This run uses the ASAP7 PDK with modified .lib files. The gates' delay, capacitance and power values were changed, so the results differ from those of the original ASAP7. The other PDK files (.lef, .gds, wire RC) are unchanged.

===== src/rtl/parking_gate_ctrl.sv =====
// parking_gate_ctrl: debounced entry/exit barriers with coin payment and occupancy tracking
module parking_gate_ctrl #(
  parameter int CAPACITY    = 8,
  parameter int CNT_W       = 4,
  parameter int DB_CYCLES   = 4,
  parameter int FEE         = 3,
  parameter int OPEN_CYCLES = 16
) (
  input  logic             clk,
  input  logic             rst,
  input  logic             entry_btn,
  input  logic             entry_pass,
  input  logic             exit_req,
  input  logic [1:0]       coin,
  input  logic             exit_pass,
  output logic             entry_gate,
  output logic             exit_gate,
  output logic             full,
  output logic [CNT_W-1:0] occupancy,
  output logic             paying,
  output logic [3:0]       change,
  output logic             change_vld,
  output logic             err
);
  localparam int DW = $clog2(DB_CYCLES + 1);
  localparam int TW = $clog2(OPEN_CYCLES + 1);
  typedef enum logic {E_IDLE, E_OPEN} e_state_t;
  typedef enum logic [1:0] {X_IDLE, X_PAY, X_OPEN} x_state_t;
  e_state_t e_q, e_d;
  x_state_t x_q, x_d;
  logic [TW-1:0] et_q, et_d, xt_q, xt_d;
  logic [4:0] credit_q, credit_d, sum;
  logic [CNT_W-1:0] occ_q, occ_d;
  logic err_q, err_d, ep_q, xp_q, ent_edge, ext_edge, inc, dec;
  logic [1:0] btn, s1_q, s2_q, pulse;
  assign btn = {exit_req, entry_btn};
  // counter saturates at DB_CYCLES so a held button pulses only once
  for (genvar i = 0; i < 2; i++) begin : g_db
    logic [DW-1:0] cnt_q;
    always_ff @(posedge clk)
      if (rst) cnt_q <= '0;
      else cnt_q <= !s2_q[i] ? '0 : (cnt_q == DW'(DB_CYCLES)) ? cnt_q : cnt_q + DW'(1);
    assign pulse[i] = s2_q[i] && cnt_q == DW'(DB_CYCLES - 1);
  end
  assign ent_edge = entry_pass && !ep_q;
  assign ext_edge = exit_pass && !xp_q;
  assign full = occ_q == CNT_W'(CAPACITY);
  assign occupancy = occ_q;
  assign err = err_q;
  assign entry_gate = e_q == E_OPEN;
  assign exit_gate = x_q == X_OPEN;
  assign paying = x_q == X_PAY;
  assign sum = credit_q + {3'b0, coin};
  always_comb begin
    e_d = e_q;
    et_d = '0;
    x_d = x_q;
    xt_d = '0;
    credit_d = credit_q;
    change = '0;
    change_vld = 1'b0;
    if (e_q == E_IDLE) e_d = (pulse[0] && !full) ? E_OPEN : E_IDLE;
    else if (ent_edge || et_q == TW'(OPEN_CYCLES - 1)) e_d = E_IDLE;
    else et_d = et_q + TW'(1);
    case (x_q)
      X_IDLE: if (pulse[1] && occ_q != '0) begin
        x_d = X_PAY;
        credit_d = '0;
      end
      X_PAY: if (sum >= 5'(FEE)) begin
        x_d = X_OPEN;
        change_vld = 1'b1;
        change = 4'(sum - 5'(FEE));
        credit_d = '0;
      end else credit_d = sum;
      X_OPEN: if (ext_edge || xt_q == TW'(OPEN_CYCLES - 1)) x_d = X_IDLE;
        else xt_d = xt_q + TW'(1);
      default: x_d = X_IDLE;
    endcase
    inc = e_q == E_OPEN && ent_edge && !full;
    dec = x_q == X_OPEN && ext_edge && occ_q != '0;
    occ_d = (inc == dec) ? occ_q : inc ? occ_q + CNT_W'(1) : occ_q - CNT_W'(1);
    err_d = err_q || (ext_edge && occ_q == '0);
  end
  always_ff @(posedge clk) begin
    if (rst) begin
      e_q <= E_IDLE;
      x_q <= X_IDLE;
      et_q <= '0;
      xt_q <= '0;
      credit_q <= '0;
      occ_q <= '0;
      err_q <= 1'b0;
      ep_q <= 1'b0;
      xp_q <= 1'b0;
      s1_q <= '0;
      s2_q <= '0;
    end else begin
      e_q <= e_d;
      x_q <= x_d;
      et_q <= et_d;
      xt_q <= xt_d;
      credit_q <= credit_d;
      occ_q <= occ_d;
      err_q <= err_d;
      ep_q <= entry_pass;
      xp_q <= exit_pass;
      s1_q <= btn;
      s2_q <= s1_q;
    end
  end
endmodule


===== config.mk =====
export PLATFORM = asap7
export DESIGN_NAME = parking_gate_ctrl
export DESIGN_NICKNAME = d
export VERILOG_FILES = /design/src/rtl/parking_gate_ctrl.sv
export SDC_FILE = /design/constraint.sdc
export NUM_CORES = 1
export LEC_CHECK = 0
export BC_NLDM_LIB_FILES = /design/modified/asap7sc7p5t_AO_RVT_FF_nldm_211120.lib /design/modified/asap7sc7p5t_INVBUF_RVT_FF_nldm_220122.lib /design/modified/asap7sc7p5t_OA_RVT_FF_nldm_211120.lib /design/modified/asap7sc7p5t_SIMPLE_RVT_FF_nldm_211120.lib /design/modified/asap7sc7p5t_SEQ_RVT_FF_nldm_220123.lib
export BUFFER_PORTS_ARGS = -buffer_cell BUFx2_ASAP7_75t_R
export CAP_MARGIN = 0
export CORE_MARGIN = 2
export CORE_UTILIZATION = 59
export CORNER = BC
export CTS_BUF_LIST = BUFx2_ASAP7_75t_R
export DETAILED_ROUTE_END_ITERATION = 8
export PLACE_DENSITY_LB_ADDON = 0.25
export REMOVE_ABC_BUFFERS = 1
export SLEW_MARGIN = 20
export SYNTH_ARGS = -nofsm -noshare
export SYNTH_HDL_FRONTEND = slang
export SYNTH_SLANG_ARGS = --single-unit

===== constraint.sdc =====
# times in ps, capacitances in fF
create_clock -name clk -period 175 [get_ports clk]
set_input_delay 43.75 -clock clk [delete_from_list [all_inputs] [get_ports clk]]
set_output_delay 43.75 -clock clk [all_outputs]
set_load 0.5 [all_outputs]

===== asap7_excerpts/config.mk =====
# Excerpt of asap7/config.mk
# A value set with ?= is a default, which the design's own settings replace.
export DONT_USE_CELLS          = *x1p*_ASAP7* *xp*_ASAP7*
export DONT_USE_CELLS          += SDF* ICG*
export MIN_ROUTING_LAYER       ?= M2
export MIN_CLK_ROUTING_LAYER   ?= M4
export MAX_ROUTING_LAYER       ?= M7

===== asap7_excerpts/tech.lef =====
# Excerpt of asap7/lef/asap7_tech_1x_201209.lef
LAYER M1
  TYPE ROUTING ;
  DIRECTION VERTICAL ;
  PITCH 0.036 ;
  WIDTH 0.018 ;
END M1
LAYER M2
  TYPE ROUTING ;
  DIRECTION HORIZONTAL ;
  WIDTH 0.018 ;
  PITCH 0.045 0.036 ;
END M2
LAYER M3
  TYPE ROUTING ;
  DIRECTION VERTICAL ;
  PITCH 0.036 ;
  WIDTH 0.018 ;
END M3
LAYER M4
  TYPE ROUTING ;
  DIRECTION HORIZONTAL ;
  PITCH 0.048 ;
  WIDTH 0.024 ;
END M4
LAYER M5
  TYPE ROUTING ;
  DIRECTION VERTICAL ;
  PITCH 0.048 ;
  WIDTH 0.024 ;
END M5
LAYER M6
  TYPE ROUTING ;
  DIRECTION HORIZONTAL ;
  PITCH 0.064 ;
  WIDTH 0.032 ;
END M6
LAYER M7
  TYPE ROUTING ;
  DIRECTION VERTICAL ;
  PITCH 0.064 ;
  WIDTH 0.032 ;
  TYPE ROUTING ;
  DIRECTION VERTICAL ;
END M7
# Excerpt of asap7/lef/asap7sc7p5t_28_R_1x_220121a.lef
SITE asap7sc7p5t
  CLASS CORE ;
  SIZE 0.054 BY 0.270 ;
END asap7sc7p5t

===== asap7_excerpts/setRC.tcl =====
# Excerpt of asap7/setRC.tcl
# kohm/um and fF/um, for estimates until the routed wires are extracted.
set_layer_rc -layer M2 -resistance 4.62311E-02 -capacitance 1.84542E-01
set_layer_rc -layer M3 -resistance 3.63251E-02 -capacitance 1.53955E-01
set_layer_rc -layer M4 -resistance 2.03083E-02 -capacitance 1.89434E-01
set_layer_rc -layer M5 -resistance 1.93005E-02 -capacitance 1.71593E-01
set_layer_rc -layer M6 -resistance 1.18619E-02 -capacitance 1.76146E-01
set_layer_rc -layer M7 -resistance 1.25311E-02 -capacitance 1.47030E-01
set_wire_rc -signal -resistance 3.23151E-02 -capacitance 1.73323E-01
set_wire_rc -clock -resistance 5.13971E-02 -capacitance 1.44549E-01

===== asap7_excerpts/modified/cells.lib =====
/* modified .lib (not the original values) */
/* Excerpt of the modified library that the flow read. Cells: for some kinds of gate, the type with
   the most instances after synthesis (run 1). It also covers part of the worst setup path after
   synthesis (run 1). Some of that path's arcs have their delay table, with only the index points
   near the path's slews and loads. Where several tables fit an arc's edges, the slowest sets its
   delay; tables that set no delay on this path are left out. The other tables are samples, cut to
   their first index points. All files have the units and conditions of the first. Everything else
   is left out. */
/* /design/modified/asap7sc7p5t_AO_RVT_FF_nldm_211120.lib (modified) */
library (asap7sc7p5t_AO_RVT_FF_nldm_211120) {
  delay_model : table_lookup;
  capacitive_load_unit (1,ff);
  leakage_power_unit : "1pW";
  time_unit : "1ps";
  voltage_unit : "1V";
  nom_voltage : 0.77;
  lu_table_template (delay_template_7x7_x1) {
    variable_1 : input_net_transition;
    variable_2 : total_output_net_capacitance;
  }
  cell (AO21x1_ASAP7_75t_R) {
    area : 0.08748;
    leakage_power () {
      value : 80.3748;
    }
    pin (Y) {
      direction : output;
      function : "(A1 * A2) + (B)";
      max_capacitance : 46.08;
      timing () {
        related_pin : "A1";
        timing_sense : positive_unate;
        timing_type : combinational;
        cell_rise (delay_template_7x7_x1) {
          index_1 ("5, 10");
          index_2 ("0.72, 1.44, 2.88");
          values ( \
            "7.87552, 9.32838, 11.9307", \
            "8.43629, 9.89152, 12.4904" \
          );
        }
      }
    }
    pin (A1) {
      direction : input;
      capacitance : 0.626208;
    }
    pin (A2) {
      direction : input;
      capacitance : 0.640515;
    }
    pin (B) {
      direction : input;
      capacitance : 0.640808;
    }
  }
}
/* /design/modified/asap7sc7p5t_INVBUF_RVT_FF_nldm_220122.lib (modified) */
library (asap7sc7p5t_INVBUF_RVT_FF_nldm_211120) {
  lu_table_template (delay_template_7x7_x1) {
    variable_1 : input_net_transition;
    variable_2 : total_output_net_capacitance;
  }
  cell (BUFx2_ASAP7_75t_R) {
    area : 0.0729;
    leakage_power () {
      value : 106.114;
    }
    pin (Y) {
      direction : output;
      function : "A";
      max_capacitance : 92.16;
      timing () {
        related_pin : "A";
        timing_sense : positive_unate;
        timing_type : combinational;
        cell_rise (delay_template_7x7_x1) {
          index_1 ("5, 10, 20");
          index_2 ("2.88, 5.76");
          values ( \
            "8.17873, 10.3933", \
            "9.00823, 11.2242", \
            "10.4761, 12.6864" \
          );
        }
      }
    }
    pin (A) {
      direction : input;
      capacitance : 0.582812;
    }
  }
  cell (INVx1_ASAP7_75t_R) {
    area : 0.04374;
    leakage_power () {
      value : 45.0104;
    }
    pin (Y) {
      direction : output;
      function : "!A";
      max_capacitance : 46.08;
      timing () {
        related_pin : "A";
        timing_sense : negative_unate;
        timing_type : combinational;
        cell_rise (delay_template_7x7_x1) {
          index_1 ("5, 10");
          index_2 ("0.72, 1.44");
          values ( \
            "2.57403, 3.55277", \
            "3.30653, 4.38621" \
          );
        }
      }
    }
    pin (A) {
      direction : input;
      capacitance : 0.711065;
    }
  }
}
/* /design/modified/asap7sc7p5t_OA_RVT_FF_nldm_211120.lib (modified) */
library (asap7sc7p5t_OA_RVT_FF_nldm_211120) {
  lu_table_template (delay_template_7x7_x1) {
    variable_1 : input_net_transition;
    variable_2 : total_output_net_capacitance;
  }
  cell (OA21x2_ASAP7_75t_R) {
    area : 0.10206;
    leakage_power () {
      value : 168.118;
    }
    pin (Y) {
      direction : output;
      function : "(A1 * B) + (A2 * B)";
      max_capacitance : 92.16;
      timing () {
        related_pin : "A1";
        timing_sense : positive_unate;
        timing_type : combinational;
        cell_rise (delay_template_7x7_x1) {
          index_1 ("5, 10, 20");
          index_2 ("1.44, 2.88");
          values ( \
            "9.31026, 10.8166", \
            "10.1802, 11.687", \
            "11.8481, 13.3394" \
          );
        }
      }
    }
    pin (A1) {
      direction : input;
      capacitance : 0.77913;
    }
    pin (A2) {
      direction : input;
      capacitance : 0.817097;
    }
    pin (B) {
      direction : input;
      capacitance : 0.801764;
    }
  }
}
/* /design/modified/asap7sc7p5t_SIMPLE_RVT_FF_nldm_211120.lib (modified) */
library (asap7sc7p5t_SIMPLE_RVT_FF_nldm_250407) {
  lu_table_template (delay_template_7x7) {
    variable_1 : input_net_transition;
    variable_2 : total_output_net_capacitance;
  }
  power_lut_template (power_template_7x7) {
    variable_1 : input_transition_time;
    variable_2 : total_output_net_capacitance;
  }
  cell (AND2x2_ASAP7_75t_R) {
    area : 0.08748;
    cell_leakage_power : 97.7868;
    leakage_power () {
      value : 97.7868;
    }
    pin (Y) {
      direction : output;
      function : "(A * B)";
      max_capacitance : 92.16;
      timing () {
        related_pin : "B";
        timing_sense : positive_unate;
        timing_type : combinational;
        cell_rise (delay_template_7x7) {
          index_1 ("5, 10, 20");
          index_2 ("1.44, 2.88");
          values ( \
            "10.9145, 12.798", \
            "12.0055, 13.8809", \
            "14.0055, 15.8799" \
          );
        }
        cell_fall (delay_template_7x7) {
          index_1 ("5, 10, 20");
          index_2 ("1.44, 2.88");
          values ( \
            "10.447, 12.1294", \
            "11.6786, 13.3612", \
            "14.0772, 15.7483" \
          );
        }
      }
      internal_power () {
        related_pin : "B";
        rise_power (power_template_7x7) {
          index_1 ("5, 10");
          index_2 ("1.44, 2.88, 5.76");
          values ( \
            "0.733392, 0.757883, 0.781455", \
            "0.722302, 0.743709, 0.769667" \
          );
        }
      }
    }
    pin (A) {
      direction : input;
      capacitance : 0.689943;
    }
    pin (B) {
      direction : input;
      capacitance : 0.703953;
    }
  }
  cell (FAx1_ASAP7_75t_R) {
    area : 0.20412;
    cell_leakage_power : 135.25;
    leakage_power () {
      value : 135.25;
    }
    pin (CON) {
      direction : output;
      function : "(!A * !B) + (!A * !CI) + (!B * !CI)";
      max_capacitance : 46.08;
    }
    pin (SN) {
      direction : output;
      function : "(A * B * !CI) + (A * !B * CI) + (!A * B * CI) + (!A * !B * !CI)";
      max_capacitance : 46.08;
      timing () {
        related_pin : "CI";
        timing_sense : positive_unate;
        timing_type : combinational;
        when : "(A * !B)";
        cell_rise (delay_template_7x7) {
          index_1 ("5, 10");
          index_2 ("1.44, 2.88");
          values ( \
            "19.7929, 29.906", \
            "20.6302, 30.7753" \
          );
        }
      }
    }
    pin (A) {
      direction : input;
      capacitance : 2.84016;
    }
    pin (B) {
      direction : input;
      capacitance : 3.11635;
    }
    pin (CI) {
      direction : input;
      capacitance : 2.29529;
    }
  }
  cell (NAND2x1_ASAP7_75t_R) {
    area : 0.08748;
    cell_leakage_power : 56.2276;
    leakage_power () {
      value : 56.2276;
    }
    pin (Y) {
      direction : output;
      function : "(!A) + (!B)";
      max_capacitance : 46.08;
      timing () {
        related_pin : "A";
        timing_sense : negative_unate;
        timing_type : combinational;
        cell_rise (delay_template_7x7) {
          index_1 ("5, 10, 20");
          index_2 ("0.72, 1.44, 2.88");
          values ( \
            "6.20395, 7.80576, 10.9194", \
            "7.51518, 9.12656, 12.2614", \
            "9.83544, 11.7527, 15.0112" \
          );
        }
      }
    }
    pin (A) {
      direction : input;
      capacitance : 1.0574;
    }
    pin (B) {
      direction : input;
      capacitance : 1.05894;
    }
  }
  cell (NOR2x1_ASAP7_75t_R) {
    area : 0.08748;
    cell_leakage_power : 49.5427;
    leakage_power () {
      value : 49.5427;
    }
    pin (Y) {
      direction : output;
      function : "(!A * !B)";
      max_capacitance : 46.08;
      timing () {
        related_pin : "A";
        timing_sense : negative_unate;
        timing_type : combinational;
        cell_rise (delay_template_7x7) {
          index_1 ("5, 10");
          index_2 ("0.72, 1.44");
          values ( \
            "4.11866, 5.26536", \
            "4.85846, 6.04176" \
          );
        }
      }
      internal_power () {
        related_pin : "B";
        rise_power (power_template_7x7) {
          index_1 ("5, 10");
          index_2 ("0.72, 1.44");
          values ( \
            "0.524499, 0.536621", \
            "0.511023, 0.521075" \
          );
        }
      }
    }
    pin (A) {
      direction : input;
      capacitance : 1.1657;
    }
    pin (B) {
      direction : input;
      capacitance : 1.18148;
    }
  }
  cell (OR3x1_ASAP7_75t_R) {
    area : 0.08748;
    cell_leakage_power : 74.2628;
    leakage_power () {
      value : 74.2628;
    }
    pin (Y) {
      direction : output;
      function : "(A) + (B) + (C)";
      max_capacitance : 46.08;
      timing () {
        related_pin : "A";
        timing_sense : positive_unate;
        timing_type : combinational;
        cell_rise (delay_template_7x7) {
          index_1 ("5, 10");
          index_2 ("0.72, 1.44, 2.88");
          values ( \
            "7.18958, 8.68759, 11.4954", \
            "8.20238, 9.70229, 12.5155" \
          );
        }
      }
    }
    pin (A) {
      direction : input;
      capacitance : 0.732138;
    }
    pin (B) {
      direction : input;
      capacitance : 0.686769;
    }
    pin (C) {
      direction : input;
      capacitance : 0.72382;
    }
  }
  cell (TIELOx1_ASAP7_75t_R) {
    area : 0.04374;
    cell_leakage_power : 1.33714;
    leakage_power () {
      value : 1.33714;
    }
    pin (L) {
      direction : output;
      function : "0";
    }
  }
  cell (XNOR2x2_ASAP7_75t_R) {
    area : 0.16038;
    pin (Y) {
      direction : output;
      function : "(A * B) + (!A * !B)";
      max_capacitance : 92.16;
      timing () {
        related_pin : "A";
        timing_sense : negative_unate;
        timing_type : combinational;
        when : "!B";
        cell_fall (delay_template_7x7) {
          index_1 ("20, 40");
          index_2 ("1.44, 2.88");
          values ( \
            "18.3517, 20.0192", \
            "20.4585, 22.1263" \
          );
        }
      }
    }
    pin (A) {
      direction : input;
      capacitance : 1.51514;
    }
    pin (B) {
      direction : input;
      capacitance : 1.42008;
    }
  }
  cell (XOR2x2_ASAP7_75t_R) {
    area : 0.16038;
    cell_leakage_power : 246.043;
    leakage_power () {
      value : 246.043;
    }
    pin (Y) {
      direction : output;
      function : "(A * !B) + (!A * B)";
      max_capacitance : 92.16;
    }
    pin (A) {
      direction : input;
      capacitance : 1.39416;
    }
    pin (B) {
      direction : input;
      capacitance : 1.51444;
    }
  }
}
/* /design/modified/asap7sc7p5t_SEQ_RVT_FF_nldm_220123.lib (modified) */
library (asap7sc7p5t_SEQ_RVT_FF_nldm_220123) {
  lu_table_template (delay_template_7x7) {
    variable_1 : input_net_transition;
    variable_2 : total_output_net_capacitance;
  }
  power_lut_template (passive_power_template_7x1) {
    variable_1 : input_transition_time;
  }
  cell (DFFHQNx1_ASAP7_75t_R) {
    area : 0.2916;
    leakage_power () {
      value : 143.163;
    }
    pin (QN) {
      direction : output;
      function : "IQN";
      max_capacitance : 46.08;
      timing () {
        related_pin : "CLK";
        timing_sense : non_unate;
        timing_type : rising_edge;
        cell_rise (delay_template_7x7) {
          index_1 ("5, 10");
          index_2 ("0.72, 1.44");
          values ( \
            "28.3541, 31.1524", \
            "29.6754, 32.4402" \
          );
        }
      }
    }
    pin (CLK) {
      direction : input;
      capacitance : 0.709934;
      internal_power () {
        when : "(!D * !QN)";
        fall_power (passive_power_template_7x1) {
          index_1 ("5, 10, 20");
          values ( \
            "0.810231, 0.803691, 0.79787" \
          );
        }
      }
    }
    pin (D) {
      direction : input;
      capacitance : 0.845036;
    }
    ff (IQN,IQNN) {
      clocked_on : "CLK";
      next_state : "!D";
    }
  }
}

The following results are with the modified .lib, not the original.
# The excerpt's cells in the synthesized netlist (run 1)
synth_cells_by_type:
  columns: ["cell", "n", "total_area_um2"]
  rows:
  - ["DFFHQNx1", 32, 9.331]
  - ["AND2x2", 20, 1.750]
  - ["INVx1", 18, 0.787]
  - ["NOR2x1", 11, 0.962]
  - ["NAND2x1", 8, 0.700]
  - ["OA21x2", 7, 0.714]
  - ["OR3x1", 7, 0.612]
  - ["XOR2x2", 6, 0.962]
  - ["BUFx2", 5, 0.364]
  - ["XNOR2x2", 4, 0.642]
  - ["AO21x1", 2, 0.175]
  - ["FAx1", 1, 0.204]
  - ["TIELOx1", 1, 0.044]
  - ["types not in the excerpt (19)", 47, 5.365]
  - ["all cells", 169, 22.614]

# Cell delays on the worst setup path before layout (run 1)
# No wires, ideal clock.
synth_launch:
  path_type: "in2out"
  input_arrival_ps: 43.8
synth_path_arcs:
  columns: ["cell", "pins", "edges", "in_slew_ps", "load_fF", "cell_delay_ps", "out_arrival_ps"]
  rows:
  - ["BUFx2", "A->Y", "rise->rise", 0.0, 5.52, 9.4, 53.1]
  - ["AND2x2", "B->Y", "rise->rise", 10.4, 2.29, 13.2, 66.3]
  - ["FAx1", "CI->SN", "rise->rise", 8.2, 2.22, 25.8, 92.1]
  - ["XNOR2x2", "A->Y", "rise->fall", 28.9, 0.70, 18.4, 110.6]
  - ["AND2x2", "B->Y", "fall->fall", 4.6, 0.50, 9.2, 119.8]
synth_path_end:
  t_arrival_ps: 119.8
  t_required_ps: 131.2
  path_slack_ps: 11.4

The following results are with the modified .lib, not the original.
==> impl_results.md, run 1 <==
* CTS buffer count at 5
* Cell Pwr Density at 19,900 mW/mm^2
* H-tree Lvls at 2
* Design area at 26.0 sq um
* Max Fanout on Critical Path at 2
* M2 WL at 125 um
* Row count at 22
* Tcrit/Tclk final at a little over nine tenths
* Status: finished, final reports clean
* Worst path slowest cell: DFFHQNx1
* Yosys top cell area share at 41.3%
* Fin. max-slew vios at 0
* Fin util at approximately 72%
* TritonRoute pass-1 iters at 3
* Die area at 104 sq um
* Global-route usage over all layers at 4.72%
* # clock sinks at 32
* CP Depth at 7
* WL M3 at 198 um
* Commonest non-fill, non-tap cell in the layout: DFFHQNx1
* Via density at 6.11
* Hold Fails Final Rpt at 0
* Io pins at 22
* Tmin final at 173 ps
* Final setup fails at 0
* Largest net degree at the start of global routing at 13
* Relative slew slack at about nine tenths
* Pwr Total at 517 uW
* Die Height at 10.2 um
* Worst hold path class: flop to flop
* Worst-Margin Slew at between 30 and 40 ps
* Via Count at 1,479
* Commonest non-fill, non-tap cells in the layout: 32 x DFFHQNx1, 24 x BUFx2, 19 x AND2x2
* CTS max path bufs at 2
* Worst path top cell family by delay: flip-flops
* Core area at 36.2 sq um
* Initial DRC count at 30
* Final HPWL DP at 299 um
* Min setup slack post-route at 2.27 ps
* RSZ-0062 raised after global routing: true
* Critical path cell sequence: INVx1 > AND2x4 > FAx1 > BUFx3 > XNOR2x2 > AND2x2 > BUFx3
* Critical path class: flop to primary output
* Area grow syn2layout at 15.1%
* Final antenna diode count at 0
* Max_cap viols at 0
* CTS tree: built
* Worst Setup EP: change[1]
* Drt drc at 0
* Routed WL at 376 um
* Most common cell on crit path: BUFx3
* Clk_skew at 1.83 ps
* Cells after synthesis at 169
* Placed Instance Area at about 25 sq um
* Hold Slack at between 20 and 30 ps
* Sequential area share after synthesis at 41.3%
* Peak Freq at 5.79 GHz
* Final net count at 207
* Clock-pin slew on the worst setup and hold paths at 15 ps
* Crit Reg-Reg Endpoint: occupancy[1]
* RD Place Congestion at 0.522
* GRT Residual Overflow at 0
* Reg-to-reg startpoint: occupancy[1]
* DR WL M4 at 36 um
* Share of cells above drive strength 1 at 43.9%
* Post-route ant nets at 0
* Startpoint Class: flop
* Fill count at 190
* Avg Cell Area, Syn at around 0.13 sq um
* Yosys reg bits at 32
* Crit-path max cell delay at 33 ps
* DP Worst Slack at between 5 and 6 ps
* Yosys top cell by area: DFFHQNx1
* Drt wl/cell at 1.55 um
* First-pass GRT wire length at roughly 630 um
* P_leak at 19.8 nW
* Die X at 10.2 um
* Required @ worst endpoint at 131 ps
* Root Driver: BUFx2
* CP Buf/Inv Count at 3
* Initial core utilization at 62.4%
* CTS Hold Buffers Added at 0
* Reg2Reg Depth at 6
* Origin of the worst setup path: credit_q[0]
* Distinct cells, synth at 32
* Clock Latency Late Sink at about 20 ps
* Cell area after synthesis at ~23 sq um
* Port buffer count at 20
* Peak supply drop at roughly 5.6 mV
* CP Capture Type: primary output
* Vias in the first global route at about 1,500
* Synth top area cells: DFFHQNx1 41%, AND2x2 7.7%, AND3x1 5.4%, NOR2x1 4.3%, XOR2x2 4.3%
* Yosys warning count at 1
* Arr. time, crit path at 129 ps
* Flop-to-flop setup slack at 37 ps
worst min-delay path by stage:
stage / startpoint / to / slack (ps) / depth (start not counted)
finish: s1_q[0] / s2_q[0] / 25 / 1
global route: s1_q[0] / s2_q[0] / 26 / 1
CTS: s1_q[0] / s2_q[0] / 25 / 1
detailed placement: s1_q[0] / s2_q[0] / 26 / 1
global placement: s1_q[0] / s2_q[0] / 26 / 1
floorplan: s1_q[0] / s2_q[0] / 25 / 1
flip-flops by register name, indices dropped and copies added (netlist names), 2 cells and up:
| signal | flops |
|---|---|
| s2_q | 2 |
| et_q | 5 |
| g_db.cnt_q | 6 |
| s1_q | 2 |
| xt_q | 5 |
| credit_q | 2 |
| x_q | 2 |
| occupancy | 4 |
synthesized netlist by cell type, drive strengths merged:
cell / instances
AND2: 20
AND3: 14
AND4: 2
AND5: 1
AO21: 2
AO32: 1
AOI21: 1
AOI211: 1
BUF: 8
DFFHQN: 32
FA: 1
INV: 18
NAND2: 8
NAND3: 1
NOR2: 11
NOR3: 1
OA21: 7
OA211: 6
OAI21: 6
OAI22: 1
OR2: 4
OR3: 7
OR4: 2
OR5: 2
TIELO: 1
XNOR2: 5
XOR2: 6
power breakdown:
part | leakage [nW] | switching [mW] | internal, mW
clock | 0.355 | 0.113 | 0.0582
combinational | 14.4 | 0.0144 | 0.0201
sequential | 4.98 | 0.00259 | 0.309
total | 19.8 | 0.130 | 0.388
kinds of logic (layout without fill, tap and decap cells):
logic type / after synthesis / in the layout / synth area share [%]
AO/OA/AOI/OAI: 25 / 25 / 12.6
flip-flops: 32 / 32 / 41.3
other: 1 / 1 / 0.193
adder cells (fa/ha/maj): 1 / 1 / 0.903
buffers and inverters: 26 / 55 / 6.77
AND/OR/NAND/NOR: 73 / 73 / 30.4
XOR/XNOR: 11 / 11 / 7.87
repair_timing:
action | CTS | global route
endpoints found under the setup margin | 1 | 1
setup buffers | 1 | 2
pin swaps | 1 | 3
gates resized for setup | 0 | 2
metrics by stage:
stage / std cells / TNS, ps
6_report: 242 / 0
5_1_grt: 242 / -1.30
4_1_cts: 240 / 0
3_5_place_dp: 232 / 0
3_3_place_gp: 232 / 0
2_1_floorplan: 161 / 0
worst register-to-register path, stage by stage (launching register included):
cell and delay (ps):
DFFHQNx1 30, BUFx3 10, AND4x2 13, OR4x2 27, XNOR2x1 16, OR2x2 16
AND5x2 21
final cells by class:
cell class	count	area, sq um	share of cell area [%]
clock buffer	5	0.365	1.40
clock inverter	2	0.117	0.448
inverter	18	0.787	3.02
multi-input combinational	110	11.8	45.2
sequential	32	9.33	35.8
tap	44	1.28	4.93
tie	1	0.0437	0.168
timing repair buffer	30	2.35	9.01
metal layers:
| metal | up-vias | part of all wire [%] | track usage [%] |
|---|---|---|---|
| M6 | 0 | 0 | 0 |
| M7 | - | 0 | 0 |
| M1 | 606 | - | - |
| M2 | 782 | 33 | 8.68 |
| M4 | 21 | 9.6 | 2.60 |
| M5 | 0 | 4.0 | 1.73 |
| M3 | 70 | 53 | 9.95 |
(Power assumes the default switching activity.)
==> run 2: changes to the inputs <==
--- a/config.mk
+++ b/config.mk
@@ -9,7 +9,7 @@
 export BUFFER_PORTS_ARGS = -buffer_cell BUFx2_ASAP7_75t_R
 export CAP_MARGIN = 0
 export CORE_MARGIN = 2
-export CORE_UTILIZATION = 59
+export CORE_UTILIZATION = 55
 export CORNER = BC
 export CTS_BUF_LIST = BUFx2_ASAP7_75t_R
 export DETAILED_ROUTE_END_ITERATION = 8
The following results are with the modified .lib, not the original.
==> impl_results.md, run 2 (synthesized netlist as in run 1, its figures left out) <==
* Post-route ant nets at 0 (unchanged)
* Worst-Margin Slew at 35.6 ps (+1.34 ps)
* Die Height at 10.4 um (+2.2%)
* Routed WL at 367 um (-2.4%)
* Reg-to-reg startpoint: occupancy[2]
* Final net count at 206 (-0.48%)
* Min-delay src: s1_q[0]
* Reg2Reg Depth at 6 (unchanged)
* Die X at 10.4 um (+2.2%)
* Clock Latency Late Sink at 21 ps (about the same)
* First-pass GRT wire length at 611 um (-2.2%)
* Placed Instance Area at 25.3 sq um (+0.23%)
* Commonest non-fill, non-tap cell in the layout: DFFHQNx1
* DP Worst Slack at 5.90 ps (+0.267 ps)
* Clock-pin slew on the worst setup and hold paths at 15 ps (about the same)
* H-tree Lvls at 2 (unchanged)
* Final antenna diode count at 0 (unchanged)
* Initial DRC count at 22 (-27%)
* Commonest non-fill, non-tap cells in the layout: 32 x DFFHQNx1, 25 x BUFx2, 20 x INVx1, 20 x AND2x2, 14 x AND3x1
* Max reg flops at 6 (unchanged)
* Relative slew slack at 88.9% (-0.42 points)
* Crit Reg-Reg Endpoint: occupancy[1]
* Tmin final at 171 ps (-1.79 ps)
* CP Capture Type: primary output
* Flop-to-flop setup slack at 37 ps (about the same)
* Min setup slack post-route at 4.06 ps (+1.79 ps)
* Arr. time, crit path at 127 ps (-2 ps)
* Max Fanout on Critical Path at 2 (unchanged)
* CTS max path bufs at 2 (unchanged)
* Top reg by flops: g_db.cnt_q
* Global-route usage over all layers at 4.24% (-0.48 points)
* Peak supply drop at 8.32 mV (+47%)
* Status: finished, final reports clean
* Port buffer count at 20 (unchanged)
* Via Count at 1,497 (+1.2%)
* Area grow syn2layout at 14.8%
* CTS tree: built
* Row count at 23 (+4.5%)
* Tcrit/Tclk final at 97.7% (-1.0 points)
* CTS Hold Buffers Added at 0 (unchanged)
* # clock sinks at 32 (unchanged)
* Core area at 39.2 sq um (+8.2%)
* Hold Fails Final Rpt at 0 (unchanged)
* GRT Residual Overflow at 0 (unchanged)
* Clk_skew at 2.00 ps (+0.165 ps)
* Drt drc at 0 (unchanged)
* RD Place Congestion at 0.506 (-3.0%)
* Fin. max-slew vios at 0 (unchanged)
* Required @ worst endpoint at 131 ps (about the same)
* Critical path class: flop to primary output
* Final HPWL DP at 296 um (-0.94%)
* Final setup fails at 0 (unchanged)
* Origin of the worst setup path: credit_q[0]
* Io pins at 22 (unchanged)
* Max_cap viols at 0 (unchanged)
* Initial core utilization at 57.6% (-4.8 points)
* Startpoint Class: flop
* Hold endpoint: s2_q[0]
* P_leak at 19.5 nW (-1.1%)
* Vias in the first global route at 1,400 (-6.8%)
* Peak Freq at 5.85 GHz (+1.0%)
* CTS buffer count at 5 (unchanged)
* Largest net degree at the start of global routing at 14 (+1)
* Via density at 6.14 (+0.39%)
* Cell Pwr Density at 19,900 mW/mm^2 (about the same)
* TritonRoute pass-1 iters at 2 (-1)
* Worst hold path class: flop to flop
* Die area at 108 sq um (+4.4%)
* WHS Path Cells at 1 (unchanged)
* Biggest regs: g_db.cnt_q (6), et_q (5), xt_q (5)
* Share of cells above drive strength 1 at 42.9% (-1.0 points)
* Root Driver: BUFx2
* Drt wl/cell at 1.50 um (-3.2%)
* Design area at 26.0 sq um (-0.28%)
run 2: area by class of cell:
type | count | area, sq um
fill | 203 | 13.3
tap | 46 | 1.34
clock buffer | 5 | 0.365
tie | 1 | 0.0437
sequential | 32 | 9.33
timing repair buffer | 29 | 2.25
clock inverter | 3 | 0.146
multi-input combinational | 110 | 11.7
inverter | 18 | 0.787
run 2: per-layer routing:
layer / routed length, um / GRT usage [%] / up-vias
M7: 0 / 0 / -
M6: 0 / 0 / 0
M5: 13 / 1.43 / 0
M4: 25 / 2.24 / 20
M3: 190 / 8.60 / 60
M2: 138 / 8.35 / 811
M1: - / - / 606
run 2: critical path, cell delays in order, from the launching register on:
cell,delay [ps]
DFFHQNx1,32
INVx1,5
AND2x2,13
FAx1,17
BUFx3,8
XNOR2x2,15
AND2x2,9
BUFx2,6
run 2: where the power goes:
group / internal (mW) / switching, mW / total (mW)
clock network: 0.0591 / 0.112 / 0.171
registers: 0.309 / 0.00260 / 0.312
logic: 0.0193 / 0.0140 / 0.0333
run 2: metrics by stage:
stage               total power, mW  instances  setup TNS (ps)  hold slack [ps]  utilization (%)
global route                  0.527        244         -0.0856             25.6             66.2
CTS                           0.519        243               0             24.4             66.0
detailed placement            0.354        234               0             25.7             64.4
finish                        0.516        244               0             24.1             66.2
global placement              0.354        234               0             25.6             64.4
floorplan                     0.342        161               0             25.3                -
run 2: how the worst max path moves through the flow:
| stage | to | slack, ps | cells after the start |
|---|---|---|---|
| after floorplan | change[1] | 18 | 5 |
| after global placement | change[1] | 9 | 6 |
| after detailed placement | change[1] | 6 | 6 |
| after CTS | change[1] | 3 | 7 |
| after global routing | change[1] | -0.09 | 7 |
| final | change[1] | 4 | 7 |
run 2: repair_timing:
| action | CTS | global route |
|---|---|---|
| setup endpoints to repair | 1 | 1 |
| gates resized for setup | 0 | 0 |
| setup buffers | 1 | 1 |
| pin swaps | 1 | 1 |
==> run 3: changes to the inputs <==
--- a/config.mk
+++ b/config.mk
@@ -9,10 +9,11 @@
 export BUFFER_PORTS_ARGS = -buffer_cell BUFx2_ASAP7_75t_R
 export CAP_MARGIN = 0
 export CORE_MARGIN = 2
-export CORE_UTILIZATION = 55
+export CORE_UTILIZATION = 53
 export CORNER = BC
 export CTS_BUF_LIST = BUFx2_ASAP7_75t_R
 export DETAILED_ROUTE_END_ITERATION = 8
+export MAX_ROUTING_LAYER = M5
 export PLACE_DENSITY_LB_ADDON = 0.25
 export REMOVE_ABC_BUFFERS = 1
 export SLEW_MARGIN = 20
The following results are with the modified .lib, not the original.
==> impl_results.md, run 3 (synthesized netlist as in run 1, its figures left out) <==
* Design area at 26.2 sq um (+1.1%)
* Worst hold path class: flop to flop
* Die area at 111 sq um (+2.3%)
* Biggest regs: g_db.cnt_q (6), et_q (5), xt_q (5)
* Fin. max-slew vios at 0 (unchanged)
* Worst path slowest cell: DFFHQNx1
* Required @ worst endpoint at 131 ps (about the same)
* # clock sinks at 32 (unchanged)
* Final setup fails at 0 (unchanged)
* Placed Cells incl. Taps at 233 (-0.43%)
* CTS buffer count at 5 (unchanged)
* GRT Residual Overflow at 0 (unchanged)
* Hold Fails Final Rpt at 0 (unchanged)
* Final HPWL DP at 287 um (-3.1%)
* Peak supply drop at 6.24 mV (-25%)
* RD Place Congestion at 0.599 (+18%)
* Sw power at 146 uW (+14%)
* Fill count at 217 (+6.9%)
* Max reg flops at 6 (unchanged)
* Fin util at 65.2% (-0.97 points)
* H-tree Lvls at 2 (unchanged)
* DP Worst Slack at 5.78 ps (-0.123 ps)
* CP Buf/Inv Count at 3 (unchanged)
* Max Fanout on Critical Path at 2 (unchanged)
* Share of cells above drive strength 1 at 44.2% (+1.3 points)
* Io pins at 22 (unchanged)
* Clock-pin slew on the worst setup and hold paths at 18 ps (+3 ps)
* Commonest non-fill, non-tap cell in the layout: DFFHQNx1
* Status: finished, final reports clean
* Tcrit/Tclk final at 97.4% (-0.33 points)
* P_leak at 20.0 nW (+2.2%)
* Post-route ant nets at 0 (unchanged)
* Seq pwr share at 57.4% (-3.0 points)
* CTS tree: built
* Drt drc at 0 (unchanged)
* Crit-path max cell delay at 33 ps (about the same)
* Largest net degree at the start of global routing at 14 (unchanged)
* Root Driver: BUFx2
* Peak Freq at 5.87 GHz (+0.33%)
* Row count at 23 (unchanged)
* Clk_skew at 2.83 ps (+0.826 ps)
* Vias in the first global route at 1,396 (-0.29%)
* Tmin final at 170 ps (-0.570 ps)
* First-pass GRT wire length at 606 um (-0.82%)
* CP Capture Type: primary output
* Relative slew slack at 87.1% (-1.7 points)
* Commonest non-fill, non-tap cells in the layout: 32 x DFFHQNx1, 24 x BUFx2, 19 x AND2x2
* Count of non-filler cells in the finished layout at 245 (+0.41%)
* Final antenna diode count at 0 (unchanged)
* Max_cap viols at 0 (unchanged)
* Critical path cell sequence: INVx1 > AND2x4 > FAx1 > BUFx3 > XNOR2x2 > AND2x2 > BUFx3
* Via density at 6.00 (-2.3%)
* Port buffer count at 20 (unchanged)
* Worst-Margin Slew at 41.2 ps (+5.54 ps)
* Cell Pwr Density at 20,700 mW/mm^2 (+3.9%)
* Min setup slack post-route at 4.63 ps (+0.570 ps)
* Drt wl/cell at 1.46 um (-2.9%)
* Most common cell on crit path: BUFx3
* Top reg by flops: g_db.cnt_q
* Area grow syn2layout at 16.1%
* Core area at 40.2 sq um (+2.6%)
* Clock Latency Late Sink at 22 ps (+2 ps)
* Final net count at 207 (+0.49%)
* CTS max path bufs at 2 (unchanged)
* CTS Hold Buffers Added at 0 (unchanged)
* Critical path class: flop to primary output
* Arr. time, crit path at 127 ps (about the same)
* Initial core utilization at 56.2% (-1.4 points)
* Die Height at 10.5 um (+1.2%)
* Gate power share at 6.1% (-0.4 points)
* Global-route usage over all layers at 5.46% (+1.2 points)
* Internal power at 396 uW (+2.0%)
* Placed Instance Area at 25.2 sq um (-0.35%)
* Switching Share at 27.0% (+2.1 points)
* Pwr Total at 542 uW (+5.0%)
* Via Count at 1,469 (-1.9%)
* Die X at 10.5 um (+1.2%)
* Worst path top cell family by delay: flip-flops
* TritonRoute pass-1 iters at 3 (+1)
* Startpoint Class: flop
* Clk pwr share at 36.5% (+3.4 points)
* Initial DRC count at 15 (-32%)
* Routed WL at 358 um (-2.5%)
run 3: routing by layer:
metal | track usage [%] | wire length [um] | share of wire (%) | vias up
M5 | 1.57 | 15 | 4.2 | 0
M2 | 8.79 | 146 | 41 | 792
M3 | 7.68 | 161 | 45 | 56
M6 | - | 0 | 0 | 0
M1 | - | - | - | 607
M4 | 2.52 | 35 | 9.8 | 14
M7 | - | 0 | 0 | -
run 3: layout make-up:
| cell class | count | area, sq um | share of cell area [%] |
|---|---|---|---|
| clock buffer | 5 | 0.365 | 1.39 |
| clock inverter | 3 | 0.262 | 1.00 |
| inverter | 18 | 0.787 | 3.00 |
| multi-input combinational | 110 | 11.8 | 44.8 |
| sequential | 32 | 9.33 | 35.6 |
| tap | 46 | 1.34 | 5.11 |
| tie | 1 | 0.0437 | 0.167 |
| timing repair buffer | 30 | 2.35 | 8.94 |
run 3: repair_timing:
| action | CTS | global route |
|---|---|---|
| endpoints found under the setup margin | 1 | 1 |
| resized for setup | 0 | 2 |
| setup buffers | 2 | 2 |
| pin swaps | 1 | 3 |
run 3: worst paths after layout:
kind	endpoint	cells past startpoint	slack, ps	start
setup / recovery	change[1]	7	5	credit_q[0]
hold / removal	s2_q[1]	1	23	s1_q[1]
setup reg to reg	occupancy[1]	6	38	occupancy[1]
hold reg to reg	s2_q[1]	1	23	s1_q[1]
run 3: power groups by stage:
stage               combinational [mW]  clock [mW]  sequential, mW
floorplan                       0.0203           0           0.322
global placement                0.0312           0           0.322
detailed placement              0.0315           0           0.322
CTS                             0.0333       0.199           0.311
global route                    0.0347       0.207           0.311
finish                          0.0333       0.198           0.311
run 3: metrics by stage:
stage | setup TNS [ps] | hold slack, ps
after floorplan | 0 | 25.3
after global placement | 0 | 25.7
after detailed placement | 0 | 25.8
after CTS | 0 | 23.9
after global routing | -1.35 | 24.4
final | 0 | 23.4
